[src/rtl/uart_alu_ctrl_if.sv]
// Bundle between the frame sequencer and its UART receiver, transmitter and ALU.
// Latency: none, wires only.
// Backpressure: none; i_Tx_Done is the only return path from the transmitter.
// Ports: i_bd/i_Rx_Done/i_Rx_Byte from the receiver, i_Alu_Result from the ALU,
//        i_Tx_Done from the transmitter; o_* registered outputs of the sequencer.
interface uart_alu_ctrl_if #(
    parameter int Bits    = 8,
    parameter int Op_Bits = 6
);
    logic               i_bd;
    logic               i_Rx_Done;
    logic [Bits-1:0]    i_Rx_Byte;
    logic [Bits-1:0]    i_Alu_Result;
    logic               i_Tx_Done;
    logic [Bits-1:0]    o_A;
    logic [Bits-1:0]    o_B;
    logic [Op_Bits-1:0] o_Op;
    logic               o_Tx_Start;
    logic [Bits-1:0]    o_Tx_Byte;
    logic               o_Busy;
    logic               o_Err_Timeout;
    logic               o_Err_Overrun;

    // Environment side: receiver, ALU and transmitter.
    modport master (
        output i_bd, i_Rx_Done, i_Rx_Byte, i_Alu_Result, i_Tx_Done,
        input  o_A, o_B, o_Op, o_Tx_Start, o_Tx_Byte, o_Busy, o_Err_Timeout, o_Err_Overrun
    );

    // Sequencer side.
    modport slave (
        input  i_bd, i_Rx_Done, i_Rx_Byte, i_Alu_Result, i_Tx_Done,
        output o_A, o_B, o_Op, o_Tx_Start, o_Tx_Byte, o_Busy, o_Err_Timeout, o_Err_Overrun
    );
endinterface

[src/rtl/uart_alu_ctrl.sv]
// Sequencer: collects operand A, operand B and opcode bytes, runs the ALU, sends the result byte.
// Latency: opcode byte event to o_Tx_Start is 2 cycles; all outputs are registered.
// Backpressure: none on receive; bytes arriving while a result is in flight are dropped and flagged.
// Ports: i_Clock, i_reset_n (async active-low) plain; everything else through bus (slave modport).
module uart_alu_ctrl #(
    parameter int Bits          = 8,
    parameter int Op_Bits       = 6,
    parameter int Timeout_Ticks = 160
) (
    input  logic          i_Clock,
    input  logic          i_reset_n,
    uart_alu_ctrl_if.slave bus
);
    localparam int Cnt_W = $clog2(Timeout_Ticks + 1);
    localparam logic [Cnt_W-1:0] Cnt_Max = Cnt_W'(Timeout_Ticks);

    typedef enum logic [2:0] {
        S_GET_A   = 3'd0,
        S_GET_B   = 3'd1,
        S_GET_OP  = 3'd2,
        S_EXEC    = 3'd3,
        S_SEND    = 3'd4,
        S_WAIT_TX = 3'd5
    } state_t;

    state_t             state_q, state_d;
    logic               rx_prev_q;
    logic [Bits-1:0]    a_q, a_d;
    logic [Bits-1:0]    b_q, b_d;
    logic [Op_Bits-1:0] op_q, op_d;
    logic [Bits-1:0]    tx_byte_q, tx_byte_d;
    logic [Cnt_W-1:0]   cnt_q, cnt_d;
    logic               tx_start_q, tx_start_d;
    logic               busy_q, busy_d;
    logic               timeout_q, timeout_d;
    logic               overrun_q, overrun_d;

    logic               rx_ev;
    logic [Cnt_W-1:0]   cnt_inc;
    logic               tick_out;

    // A done level held for several cycles is one byte.
    assign rx_ev    = bus.i_Rx_Done & ~rx_prev_q;
    assign cnt_inc  = (bus.i_bd && (cnt_q != Cnt_Max)) ? cnt_q + 1'b1 : cnt_q;
    assign tick_out = (cnt_inc == Cnt_Max);

    always_comb begin
        state_d    = state_q;
        a_d        = a_q;
        b_d        = b_q;
        op_d       = op_q;
        tx_byte_d  = tx_byte_q;
        cnt_d      = '0;       // counter only runs while waiting for B or opcode
        tx_start_d = 1'b0;
        timeout_d  = 1'b0;
        overrun_d  = 1'b0;
        case (state_q)
            S_GET_A: begin
                if (rx_ev) begin
                    a_d     = bus.i_Rx_Byte;
                    state_d = S_GET_B;
                end
            end
            S_GET_B: begin
                // A byte arriving on the terminal tick still wins.
                if (rx_ev) begin
                    b_d     = bus.i_Rx_Byte;
                    state_d = S_GET_OP;
                end else if (tick_out) begin
                    timeout_d = 1'b1;
                    state_d   = S_GET_A;
                end else begin
                    cnt_d = cnt_inc;
                end
            end
            S_GET_OP: begin
                if (rx_ev) begin
                    op_d    = bus.i_Rx_Byte[Op_Bits-1:0];
                    state_d = S_EXEC;
                end else if (tick_out) begin
                    timeout_d = 1'b1;
                    state_d   = S_GET_A;
                end else begin
                    cnt_d = cnt_inc;
                end
            end
            S_EXEC: begin
                tx_byte_d  = bus.i_Alu_Result;
                tx_start_d = 1'b1;     // registered, so high during S_SEND
                overrun_d  = rx_ev;
                state_d    = S_SEND;
            end
            S_SEND: begin
                overrun_d = rx_ev;
                state_d   = S_WAIT_TX;
            end
            S_WAIT_TX: begin
                overrun_d = rx_ev;
                if (bus.i_Tx_Done) begin
                    state_d = S_GET_A;
                end
            end
            default: state_d = S_GET_A;
        endcase
        busy_d = (state_d != S_GET_A);
    end

    always_ff @(posedge i_Clock or negedge i_reset_n) begin
        if (!i_reset_n) begin
            state_q    <= S_GET_A;
            rx_prev_q  <= 1'b0;
            a_q        <= '0;
            b_q        <= '0;
            op_q       <= '0;
            tx_byte_q  <= '0;
            cnt_q      <= '0;
            tx_start_q <= 1'b0;
            busy_q     <= 1'b0;
            timeout_q  <= 1'b0;
            overrun_q  <= 1'b0;
        end else begin
            state_q    <= state_d;
            rx_prev_q  <= bus.i_Rx_Done;
            a_q        <= a_d;
            b_q        <= b_d;
            op_q       <= op_d;
            tx_byte_q  <= tx_byte_d;
            cnt_q      <= cnt_d;
            tx_start_q <= tx_start_d;
            busy_q     <= busy_d;
            timeout_q  <= timeout_d;
            overrun_q  <= overrun_d;
        end
    end

    assign bus.o_A           = a_q;
    assign bus.o_B           = b_q;
    assign bus.o_Op          = op_q;
    assign bus.o_Tx_Byte     = tx_byte_q;
    assign bus.o_Tx_Start    = tx_start_q;
    assign bus.o_Busy        = busy_q;
    assign bus.o_Err_Timeout = timeout_q;
    assign bus.o_Err_Overrun = overrun_q;
endmodule

[src/flat_wrapper.sv]
// flat-port wrapper written by rule: the top's interface ports become plain ports
module uart_alu_ctrl_flat 
#(
    parameter int Bits          = 8,
    parameter int Op_Bits       = 6,
    parameter int Timeout_Ticks = 160
)
  (i_Clock, i_reset_n, bus_i_bd, bus_i_Rx_Done, bus_i_Rx_Byte, bus_i_Alu_Result, bus_i_Tx_Done, bus_o_A, bus_o_B, bus_o_Op, bus_o_Tx_Start, bus_o_Tx_Byte, bus_o_Busy, bus_o_Err_Timeout, bus_o_Err_Overrun);
  uart_alu_ctrl_if #(.Bits(Bits), .Op_Bits(Op_Bits)) bus_i ();
  input  logic i_Clock;
  input  logic i_reset_n;
  input wire logic [$bits(bus_i.i_bd)-1:0] bus_i_bd;
  input wire logic [$bits(bus_i.i_Rx_Done)-1:0] bus_i_Rx_Done;
  input wire logic [$bits(bus_i.i_Rx_Byte)-1:0] bus_i_Rx_Byte;
  input wire logic [$bits(bus_i.i_Alu_Result)-1:0] bus_i_Alu_Result;
  input wire logic [$bits(bus_i.i_Tx_Done)-1:0] bus_i_Tx_Done;
  output wire logic [$bits(bus_i.o_A)-1:0] bus_o_A;
  output wire logic [$bits(bus_i.o_B)-1:0] bus_o_B;
  output wire logic [$bits(bus_i.o_Op)-1:0] bus_o_Op;
  output wire logic [$bits(bus_i.o_Tx_Start)-1:0] bus_o_Tx_Start;
  output wire logic [$bits(bus_i.o_Tx_Byte)-1:0] bus_o_Tx_Byte;
  output wire logic [$bits(bus_i.o_Busy)-1:0] bus_o_Busy;
  output wire logic [$bits(bus_i.o_Err_Timeout)-1:0] bus_o_Err_Timeout;
  output wire logic [$bits(bus_i.o_Err_Overrun)-1:0] bus_o_Err_Overrun;
  assign bus_i.i_bd = bus_i_bd;
  assign bus_i.i_Rx_Done = bus_i_Rx_Done;
  assign bus_i.i_Rx_Byte = bus_i_Rx_Byte;
  assign bus_i.i_Alu_Result = bus_i_Alu_Result;
  assign bus_i.i_Tx_Done = bus_i_Tx_Done;
  assign bus_o_A = bus_i.o_A;
  assign bus_o_B = bus_i.o_B;
  assign bus_o_Op = bus_i.o_Op;
  assign bus_o_Tx_Start = bus_i.o_Tx_Start;
  assign bus_o_Tx_Byte = bus_i.o_Tx_Byte;
  assign bus_o_Busy = bus_i.o_Busy;
  assign bus_o_Err_Timeout = bus_i.o_Err_Timeout;
  assign bus_o_Err_Overrun = bus_i.o_Err_Overrun;
  uart_alu_ctrl #(.Bits(Bits), .Op_Bits(Op_Bits), .Timeout_Ticks(Timeout_Ticks)) u_core (.i_Clock(i_Clock), .i_reset_n(i_reset_n), .bus(bus_i));
endmodule
[config.mk]
export PLATFORM = asap7
export DESIGN_NAME = uart_alu_ctrl_flat
export DESIGN_NICKNAME = d
export VERILOG_FILES = /design/src/rtl/uart_alu_ctrl_if.sv /design/src/rtl/uart_alu_ctrl.sv /design/src/flat_wrapper.sv
export SDC_FILE = /design/constraint.sdc
export NUM_CORES = 1
export LEC_CHECK = 0
export BUFFER_PORTS_ARGS = -buffer_cell BUFx2_ASAP7_75t_R
export CAP_MARGIN = 25
export CORE_ASPECT_RATIO = 0.75
export CORE_MARGIN = 0.5
export CORE_UTILIZATION = 40
export CORNER = WC
export DETAILED_ROUTE_END_ITERATION = 8
export SETUP_SLACK_MARGIN = 10.0
export SLEW_MARGIN = 10
export SYNTH_ARGS = -nofsm -noshare
export SYNTH_HDL_FRONTEND = slang
export SYNTH_SLANG_ARGS = --single-unit
[constraint.sdc]
# times in ps, capacitances in fF
create_clock -name i_Clock -period 540 [get_ports i_Clock]
set_input_delay 108 -clock i_Clock [delete_from_list [all_inputs] [get_ports i_Clock]]
set_output_delay 108 -clock i_Clock [all_outputs]
set_load 0.5 [all_outputs]
==> qor.txt, run 1 <==
Status: complete, no violations
Final worst-path cycle share: 0.750
Asr flop ratio synth: 1.00
Final Skew: 10.8 ps
Vias in the first global route: 1976
GRT Total Usage: 0.0701
Initial core utilization: 0.410
Worst Path Max Fanout: 17
Pre-CTS setup slack: 120 ps
Crit path kind: reg -> reg
Ant diodes: 0
Total wire length: 527 um
Area growth syn-to-layout: 24.5%
Post-CTS setup buffers: 0
Syn Inst Count: 218
Peak supply drop: 2.84 mV
DR WL M3: 227 um
Setup tns final: 0 ps
Fin. Hold Viols: 0
Max cap viols: 0
Worst Setup End Kind: flip-flop
Leak: 0.349 uW
Worst-Margin Slew: 221 ps
Worst Path Arrival: 485 ps
Die X: 11.2 um
Routed wire per std cell: 1.41 um
Main synth FF type: DFFASRHQNx1
Slew headroom: 0.309
DIE AREA: 97.6 um^2
Row Count: 28
CTS tree: built
Die Ht: 8.68 um
Cts repair resizes: 0
Commonest non-fill, non-tap cell in the layout: BUFx2
Worst Path Required: 621 ps
CTS sink count: 46
Hold_buf cts: 0
Largest net degree at the start of global routing: 27
DR DRC count: 0
M4 wire length: 49 um
Dpl hpwl: 394 um
Total CTS buffers: 5
RSZ-0062 raised after global routing: no
CTS H-Tree Depth: 2
Worst Hold Slack: 22.4 ps
Hold WC Path Type: in -> reg
Gp weighted congestion: 0.541
Netlist cell types: 32
CTS clk-pin slew, worst paths: 59 ps
Final count of negative-setup-slack endpoints: 0
Placeable Area: 76.7 um^2
Starting DRT DRC Count: 34
# port buffers: 54
Vias/cell: 5.56
GRT overflow: 0
Sequential element share of the synthesized area: 0.554
Final ANT Viol Nets: 0
Average cell area after synthesis: 0.144 um^2
CTS Root Cell: BUFx2
PwrDens: 7820 nW/um^2
First-pass GRT wire length: 877 um
Worst setup SP type: flip-flop
Fmax: 2470 MHz
Total number of vias: 2081
Drt pass-1 iters: 4
Seq cells post-synth: 46
Post-Syn Area: 31.5 um^2
Worst-Skew Late Latency: 83 ps
Final Critical Period: 405 ps
Slew Limit Fails: 0
Layout Nets: 338
Share of cells above drive strength 1: 0.296
Routed length on M2: 234 um
Final WS setup: 135 ps
Most used cells in the layout excluding fill and tap cells: BUFx2, DFFASRHQNx1, TIEHIx1, INVx1, AO21x1
Ports: 55
Final Util: 0.511
Yosys warning count: 1
Clock buffer depth: 2
## path summary, 6_finish.rpt
path / start / end / slack (ps) / cells after the start
worst max register to register: u_core.state_q[0]$_DFF_PN0_ / u_core.bus.o_B[6]$_DFFE_PN0P_ / 135 / 4
min in group asynchronous: i_reset_n / u_core.cnt_q[3]$_DFF_PN0_ / 34 / 1
worst max-delay path: u_core.state_q[0]$_DFF_PN0_ / u_core.bus.o_B[6]$_DFFE_PN0P_ / 135 / 4
max in group asynchronous: i_reset_n / u_core.bus.o_A[0]$_DFFE_PN0P_ / 364 / 2
worst min register to register: u_core.bus.o_A[1]$_DFFE_PN0P_ / u_core.bus.o_A[1]$_DFFE_PN0P_ / 101 / 2
worst min-delay path: bus_i_Rx_Done / u_core.rx_prev_q$_DFF_PN0_ / 22 / 1
## power breakdown
| group | switching, uW | internal [uW] |
|---|---|---|
| clock network | 24.6 | 19.2 |
| logic | 53.5 | 71.8 |
| registers | 23.4 | 114 |
| total | 101 | 205 |
## area by class of cell
type,count,area [um^2]
fillers,464,37.6
flip-flops and latches,46,17.4
multi-input cells,118,11.2
repair buffers,56,4.10
tie cells,46,2.01
inverters,44,1.97
well taps,56,1.63
clock buffers,7,0.744
clock inverters,1,0.0875
## through the flow
stage / instances / power [uW] / instance area (um^2)
floorplan: 263 / 230 / 33.4
global placement: 366 / 265 / 38.4
detailed placement: 366 / 266 / 38.4
CTS: 374 / 309 / 39.2
global route: 374 / 320 / 39.2
finish: 374 / 306 / 39.2
## critical path: stages, from the launching register on
cell and delay, ps:
DFFASRHQNx1 144, INVx2 36, AND4x1 140, NOR2x1 43
AO21x1 40
## synth_stat cells (2+ instances only)
cell,number,share of area
NAND2x1,9,0.025
AO21x1,32,0.089
INVx1,41,0.057
OR2x2,3,0.0083
AND2x2,10,0.028
BUFx2,2,0.0046
AOI21x1,2,0.0074
AND4x1,5,0.016
AND3x2,3,0.0097
OR3x1,4,0.011
NOR2x1,23,0.064
BUFx3,6,0.017
OA21x2,4,0.013
INVx2,3,0.0056
AND3x1,8,0.022
OA211x2,2,0.0074
DFFASRHQNx1,46,0.55
## per-layer routing
metal | share of wire | global-route usage
M4 | 0.093 | 0.0268
M5 | 0.030 | 0.0211
M2 | 0.44 | 0.180
M6 | 0 | 0
M7 | 0 | 0
M3 | 0.43 | 0.121
## cell families (layout without fill, tap and decap cells)
group           after synthesis  in the layout  synth area share
compound gates               44             44             0.133
flops                        46             46             0.554
other cells                   1             46           0.00139
xor+xnor                      3              3            0.0157
buf+inv                      53            108            0.0885
simple gates                 71             71             0.208
## state kept, by name, summed over array words and instances, names as in the netlist
register	cells
u_core.bus.o_A	8
u_core.bus.o_Busy	1
u_core.cnt_q	8
u_core.rx_prev_q	1
u_core.bus.o_Err_Overrun	1
u_core.bus.o_Tx_Byte	8
u_core.bus.o_Op	6
u_core.state_q	3
u_core.bus.o_Err_Timeout	1
u_core.bus.o_B	8
u_core.bus.o_Tx_Start	1
Power figures use the tool's default switching activity.
==> inputs of run 2 (changes only) <==
- ABC_AREA: default -> 1
- clock period: 540 -> 325 ps (I/O delays scaled with it)
==> qor.txt, run 2 <==
Slew headroom: 0.580 (+0.271)
Ports: 55 (unchanged)
Gp weighted congestion: 0.550 (+1.8%)
Worst-Skew Late Latency: 82 ps (-2 ps)
Crit path buf inv count: 2 (+1)
Row Count: 29 (+3.6%)
Failing checks: setup timing
Area after DPL: 45.8 um^2 (+19%)
Largest net degree at the start of global routing: 47 (+74%)
Fmax: 2240 MHz (-9.5%)
Share of cells above drive strength 1: 0.411 (+0.115)
PwrDens: 11900 nW/um^2 (+52%)
# port buffers: 54 (unchanged)
First-pass GRT wire length: 1050 um (+20%)
Final Critical Period: 447 ps (+42.3 ps)
M4 wire length: 53 um (+8.2%)
CTS clk-pin slew, worst paths: 38 ps (-20 ps)
Worst Setup End Kind: flip-flop
Max cap viols: 0 (unchanged)
Sequential element share of the synthesized area: 0.503 (-0.0506)
Final WS setup: -122 ps (-257 ps)
Synth area leaders: DFFASRHQNx1, NOR2x1, INVx1
Yosys warning count: 1 (unchanged)
Initial core utilization: 0.414 (+0.00365)
Most used cells in the layout excluding fill and tap cells: BUFx2, INVx1, DFFASRHQNx1, TIEHIx1, NOR2x1
Worst setup SP type: flip-flop
Fin area: 49.7 um^2 (+27%)
DR DRC count: 0 (unchanged)
Fin. Hold Viols: 0 (unchanged)
Commonest non-fill, non-tap cell in the layout: BUFx2
Post-Syn Area: 34.6 um^2 (+10%)
Average cell area after synthesis: 0.136 um^2 (-5.5%)
CTS Root Cell: BUFx4
Main synth FF type: DFFASRHQNx1
DR top layer: M5
Die X: 11.7 um (+4.5%)
RSZ-0062 raised after global routing: yes
Placed cells: 452 (+23%)
Placeable Area: 83.7 um^2 (+9.1%)
Peak supply drop: 4.15 mV (+46%)
CP Cell Sequence: NAND2x1 -> NOR2x1 -> AOI21x1 -> BUFx6f -> INVx8 -> NAND2x2 -> NAND2x1 -> NAND2x1 -> NOR2x1 -> AO21x2 -> NOR3x1
CP most frequent cell: NAND2x1
Final worst-path cycle share: 1.38 (+0.626)
Top-count cell post-synth: INVx1
Yosys top cell by area: DFFASRHQNx1
Status: finished, violations left
Setup tns final: -1226 ps (-1226 ps)
CP delay by family, top: simple AND/OR/NAND/NOR gates
Worst Path Max Fanout: 5 (-12)
Routed wire per std cell: 1.31 um (-7.2%)
Final Skew: 4.76 ps (-6.05 ps)
Routed length on M2: 272 um (+16%)
Drt pass-1 iters: 4 (unchanged)
GRT overflow: 0 (unchanged)
Seq cells post-synth: 46 (unchanged)
Worst Path Required: 379 ps (-242 ps)
Final count of negative-setup-slack endpoints: 20 (+20)
Syn Inst Count: 254 (+17%)
Leak: 0.553 uW (+58%)
Clock buffer depth: 2 (unchanged)
Top post-synthesis cells by count: INVx1, NOR2x1, DFFASRHQNx1
Ant diodes: 0 (unchanged)
Asr flop ratio synth: 1.00 (unchanged)
Worst-Margin Slew: 134 ps (-86.7 ps)
Worst Path Arrival: 501 ps (+16 ps)
CTS sink count: 46 (unchanged)
Area growth syn-to-layout: 43.4%
Total wire length: 624 um (+18%)
DIE AREA: 106 um^2 (+9.0%)
Die Ht: 9.06 um (+4.3%)
Total number of vias: 2566 (+23%)
Starting DRT DRC Count: 72 (+110%)
Netlist cell types: 22 (-31%)
Vias/cell: 5.38 (-3.3%)
Non-Filler Instances: 477 (+28%)
CP peak stage delay: 103 ps (-42 ps)
Area share of the largest cell type after synthesis: 0.503 (-0.0506)
CTS tree: built
Slew Limit Fails: 0 (unchanged)
Hold WC Path Type: in -> reg
DR WL M3: 277 um (+22%)
Total CTS buffers: 5 (unchanged)
Dpl hpwl: 438 um (+11%)
Layout Nets: 440 (+30%)
Critical path's slowest cell: DFFASRHQNx1
Final ANT Viol Nets: 0 (unchanged)
CTS H-Tree Depth: 2 (unchanged)
Crit path kind: reg -> reg
Vias in the first global route: 2454 (+24%)
GRT Total Usage: 0.0774 (+0.00731)
run 2: logic make-up after synthesis:
group | count (synthesis) | share of synthesized area
XOR/XNOR | 3 | 0.0139
other | 1 | 0.00126
AO/OA/AOI/OAI | 51 | 0.148
buffers and inverters | 63 | 0.0976
AND/OR/NAND/NOR | 90 | 0.236
flip-flops | 46 | 0.503
run 2: path summary, 6_finish.rpt:
check | start | to | slack (ps) | cells past startpoint
max | u_core.cnt_q[1]$_DFF_PN0_ | u_core.cnt_q[3]$_DFF_PN0_ | -122 | 11
min | bus_i_Alu_Result[6] | u_core.bus.o_Tx_Byte[6]$_DFFE_PN0P_ | 7 | 2
max reg2reg | u_core.cnt_q[1]$_DFF_PN0_ | u_core.cnt_q[3]$_DFF_PN0_ | -122 | 11
min reg2reg | u_core.bus.o_A[5]$_DFFE_PN0P_ | u_core.bus.o_A[5]$_DFFE_PN0P_ | 103 | 2
max in group asynchronous | i_reset_n | u_core.cnt_q[5]$_DFF_PN0_ | 265 | 2
min in group asynchronous | i_reset_n | u_core.bus.o_Op[5]$_DFFE_PN0P_ | 18 | 2
run 2: cell type report:
cell class / count / area [um^2]
inverters: 54 / 2.55
well taps: 58 / 1.69
clock buffers: 6 / 0.583
fillers: 485 / 34.1
multi-input cells: 144 / 15.0
clock inverters: 1 / 0.0875
flip-flops and latches: 46 / 17.4
tie cells: 46 / 2.01
repair buffers: 122 / 10.3
run 2: worst register-to-register path, stage delays in order (launching register included):
cell and delay (ps):
DFFASRHQNx1 103, NAND2x1 36, NOR2x1 26, AOI21x1 31, BUFx6f 39, INVx8 15
NAND2x2 16, NAND2x1 19, NAND2x1 24, NOR2x1 32, AO21x2 58, NOR3x1 20
run 2: metrics by stage:
stage / power, uW / hold slack [ps] / utilization / setup slack [ps]
floorplan: 399 / 36.8 / - / -141
CTS: 573 / 5.82 / 0.579 / -125
detailed placement: 491 / 75.1 / 0.547 / -170
finish: 590 / 6.56 / 0.593 / -122
global route: 614 / 3.06 / 0.593 / -142
global placement: 490 / 74.9 / 0.547 / -164
run 2: timing repair:
item,in CTS,in global routing
hold buffers,1,0
gates resized for setup,30,20
hold endpoints to repair,1,0
setup buffers,8,5
pin swaps,13,10
setup endpoints to repair,42,44
gates cloned,4,0
run 2: power breakdown:
group | total, uW | internal [uW] | switching, uW
sequential | 229 | 190 | 38.6
combinational | 295 | 171 | 124
clock | 66.4 | 25.4 | 41.0
total | 590 | 386 | 203
run 2: metal layers:
metal	global-route usage	vias to the layer above
M1	-	1043
M2	0.198	1351
M3	0.136	131
M4	0.0247	41
M5	0.0230	0
M6	0	0
M7	0	-
==> inputs of run 3 (changes only) <==
- SETUP_SLACK_MARGIN: 10.0 -> default
==> qor.txt, run 3 (same netlist as run 2, synthesis figures left out) <==
Peak supply drop: 4.70 mV (+13%)
Reg2Reg Depth: 12 (+1)
Worst Setup End Kind: flip-flop
Routed wire per std cell: 1.37 um (+4.6%)
Worst setup SP type: flip-flop
Fin. Hold Viols: 0 (unchanged)
Int Power: 393 uW (+1.6%)
Fmax: 2210 MHz (-1.1%)
Commonest non-fill, non-tap cell in the layout: BUFx2
Worst flop-to-flop path startpoint: u_core.cnt_q[7]$_DFF_PN0_
Setup tns final: -1423 ps (-198 ps)
CTS sink count: 46 (unchanged)
Critical Path Start: u_core.cnt_q[7]$_DFF_PN0_
CTS Root Cell: BUFx4
RSZ-0062 raised after global routing: yes
CTS H-Tree Depth: 2 (unchanged)
Routed length on M2: 274 um (+0.74%)
Layout Nets: 439 (-0.23%)
Ports: 55 (unchanged)
Crit path kind: reg -> reg
First-pass GRT wire length: 1080 um (+2.7%)
Worst Path Required: 382 ps (+4 ps)
DIE AREA: 106 um^2 (unchanged)
Multi-input gate area: 15.1 um^2 (+0.87%)
M4 wire length: 53 um (unchanged)
CTS tree: built
Most used cells in the layout excluding fill and tap cells: BUFx2, INVx1, DFFASRHQNx1, TIEHIx1, NOR2x1
Gp weighted congestion: 0.559 (+1.5%)
Largest net degree at the start of global routing: 37 (-21%)
Slew headroom: 0.695 (+0.115)
Switching part of the total: 0.345 (+0.000493)
Pre-CTS setup slack: -134 ps (+36.1 ps)
Clock buffer depth: 2 (unchanged)
DR WL M3: 302 um (+9.0%)
Placeable Area: 83.7 um^2 (unchanged)
Ant diodes: 0 (unchanged)
Slew Limit Fails: 0 (unchanged)
Pwr Total: 600 uW (+1.7%)
Final Skew: 6.11 ps (+1.35 ps)
Worst-Margin Slew: 97.5 ps (-36.9 ps)
Worst Path Max Fanout: 4 (-1)
DR DRC count: 0 (unchanged)
PwrDens: 12000 nW/um^2 (+0.71%)
GRT overflow: 0 (unchanged)
R2r setup slk: -127 ps (-5 ps)
Logic gate share of total power: 0.485 (-0.014)
Final worst-path cycle share: 1.39 (+0.0150)
Flop pwr share: 0.383 (-0.005)
Worst Hold Slack: 5.24 ps (-1.32 ps)
Total CTS buffers: 5 (unchanged)
Die Ht: 9.06 um (unchanged)
Total number of vias: 2628 (+2.4%)
Area growth syn-to-layout: 44.7%
Worst-Skew Late Latency: 84 ps (+2 ps)
Final ANT Viol Nets: 0 (unchanged)
Critical path destination: u_core.cnt_q[3]$_DFF_PN0_
Die X: 11.7 um (unchanged)
Drt pass-1 iters: 4 (unchanged)
Worst Path Arrival: 509 ps (+8 ps)
Failing checks: setup timing
Final count of negative-setup-slack endpoints: 27 (+35%)
R2R Path End: u_core.cnt_q[3]$_DFF_PN0_
Sw Pwr: 207 uW (+1.8%)
Leak: 0.556 uW (+0.69%)
CTS clk-pin slew, worst paths: 40 ps (+2 ps)
FILL cells: 470 (-3.1%)
Vias/cell: 5.51 (+2.4%)
Hold WC Path Type: in -> reg
Final Critical Period: 452 ps (+4.87 ps)
Vias in the first global route: 2553 (+4.0%)
GRT Total Usage: 0.0806 (+0.00320)
Reg area: 17.4 um^2 (unchanged)
Share of cells above drive strength 1: 0.418 (+0.00716)
Row Count: 29 (unchanged)
Total wire length: 653 um (+4.6%)
Dpl hpwl: 470 um (+7.2%)
Initial core utilization: 0.414 (unchanged)
Starting DRT DRC Count: 36 (-50%)
Max cap viols: 0 (unchanged)
Status: finished, violations left
# port buffers: 54 (unchanged)
Clock power share: 0.132 (+0.019)
Final WS setup: -127 ps (-4.87 ps)
run 3: cell count changes in the layout (fill, tap and decap cells not counted), moves of 2 or more:
cell     delta
BUFx3       -6
NOR2x1      +7
NOR2x2      -7
BUFx6f      +2
NAND2x1     -9
BUFx2       +3
NAND2x2     +9
run 3: area by class of cell:
class / count / area share
Tap cell: 58 / 0.0337
Tie cell: 46 / 0.0401
Inverter: 54 / 0.0509
Sequential cell: 46 / 0.348
Timing Repair Buffer: 121 / 0.208
Multi-Input combinational cell: 144 / 0.302
Clock buffer: 7 / 0.0157
Clock inverter: 1 / 0.00204
run 3: power by group through the flow:
stage	combinational [uW]	clock, uW	sequential [uW]
after detailed placement	264	0	229
after floorplan	167	0	230
after global placement	262	0	229
final	291	79.3	230
after CTS	284	80.0	228
after global routing	307	83.4	233
run 3: layer usage:
metal	part of all wire	GRT usage
M2	0.42	0.200
M3	0.46	0.148
M4	0.081	0.0228
M5	0.035	0.0258
M6	0	0
M7	0	0
run 3: how the worst min path moves through the flow:
| stage | slack (ps) | to | depth (start not counted) | from |
|---|---|---|---|---|
| 3_5_place_dp | 75 | u_core.rx_prev_q$_DFF_PN0_ | 1 | bus_i_Rx_Done |
| 4_1_cts | 4 | u_core.bus.o_Tx_Byte[2]$_DFFE_PN0P_ | 2 | bus_i_Alu_Result[2] |
| 2_1_floorplan | 37 | u_core.bus.o_A[0]$_DFFE_PN0P_ | 0 | i_reset_n |
| 3_3_place_gp | 75 | u_core.rx_prev_q$_DFF_PN0_ | 1 | bus_i_Rx_Done |
| 6_report | 5 | u_core.bus.o_Tx_Byte[2]$_DFFE_PN0P_ | 2 | bus_i_Alu_Result[2] |
| 5_1_grt | 1 | u_core.rx_prev_q$_DFF_PN0_ | 2 | bus_i_Rx_Done |
run 3: timing repair:
action                                  in CTS  in global routing
setup buffers                               11                  3
pin swaps                                   24                 19
gates resized for setup                     33                 23
endpoints found under the setup margin      40                 43
cloned                                       3                  1
hold buffers                                 4                  0
hold endpoints to repair                    11                  0
run 3: per-stage QoR:
step	utilization	cells	cell area (um^2)
6_report	0.599	477	50.1
5_1_grt	0.599	477	50.1
4_1_cts	0.587	477	49.1
3_5_place_dp	0.548	452	45.9
3_3_place_gp	0.548	452	45.9
2_1_floorplan	-	299	37.4
run 3: critical path: stages (launching register included):
cell         delay, ps
DFFASRHQNx1         99
INVx1               28
NAND2x1             18
NOR2x1              19
AOI21x1             21
BUFx3               38
BUFx6f              31
OAI21x1             13
NAND2x1             22
NAND2x1             24
NOR2x1              31
AO21x2              57
NOR3x1              23
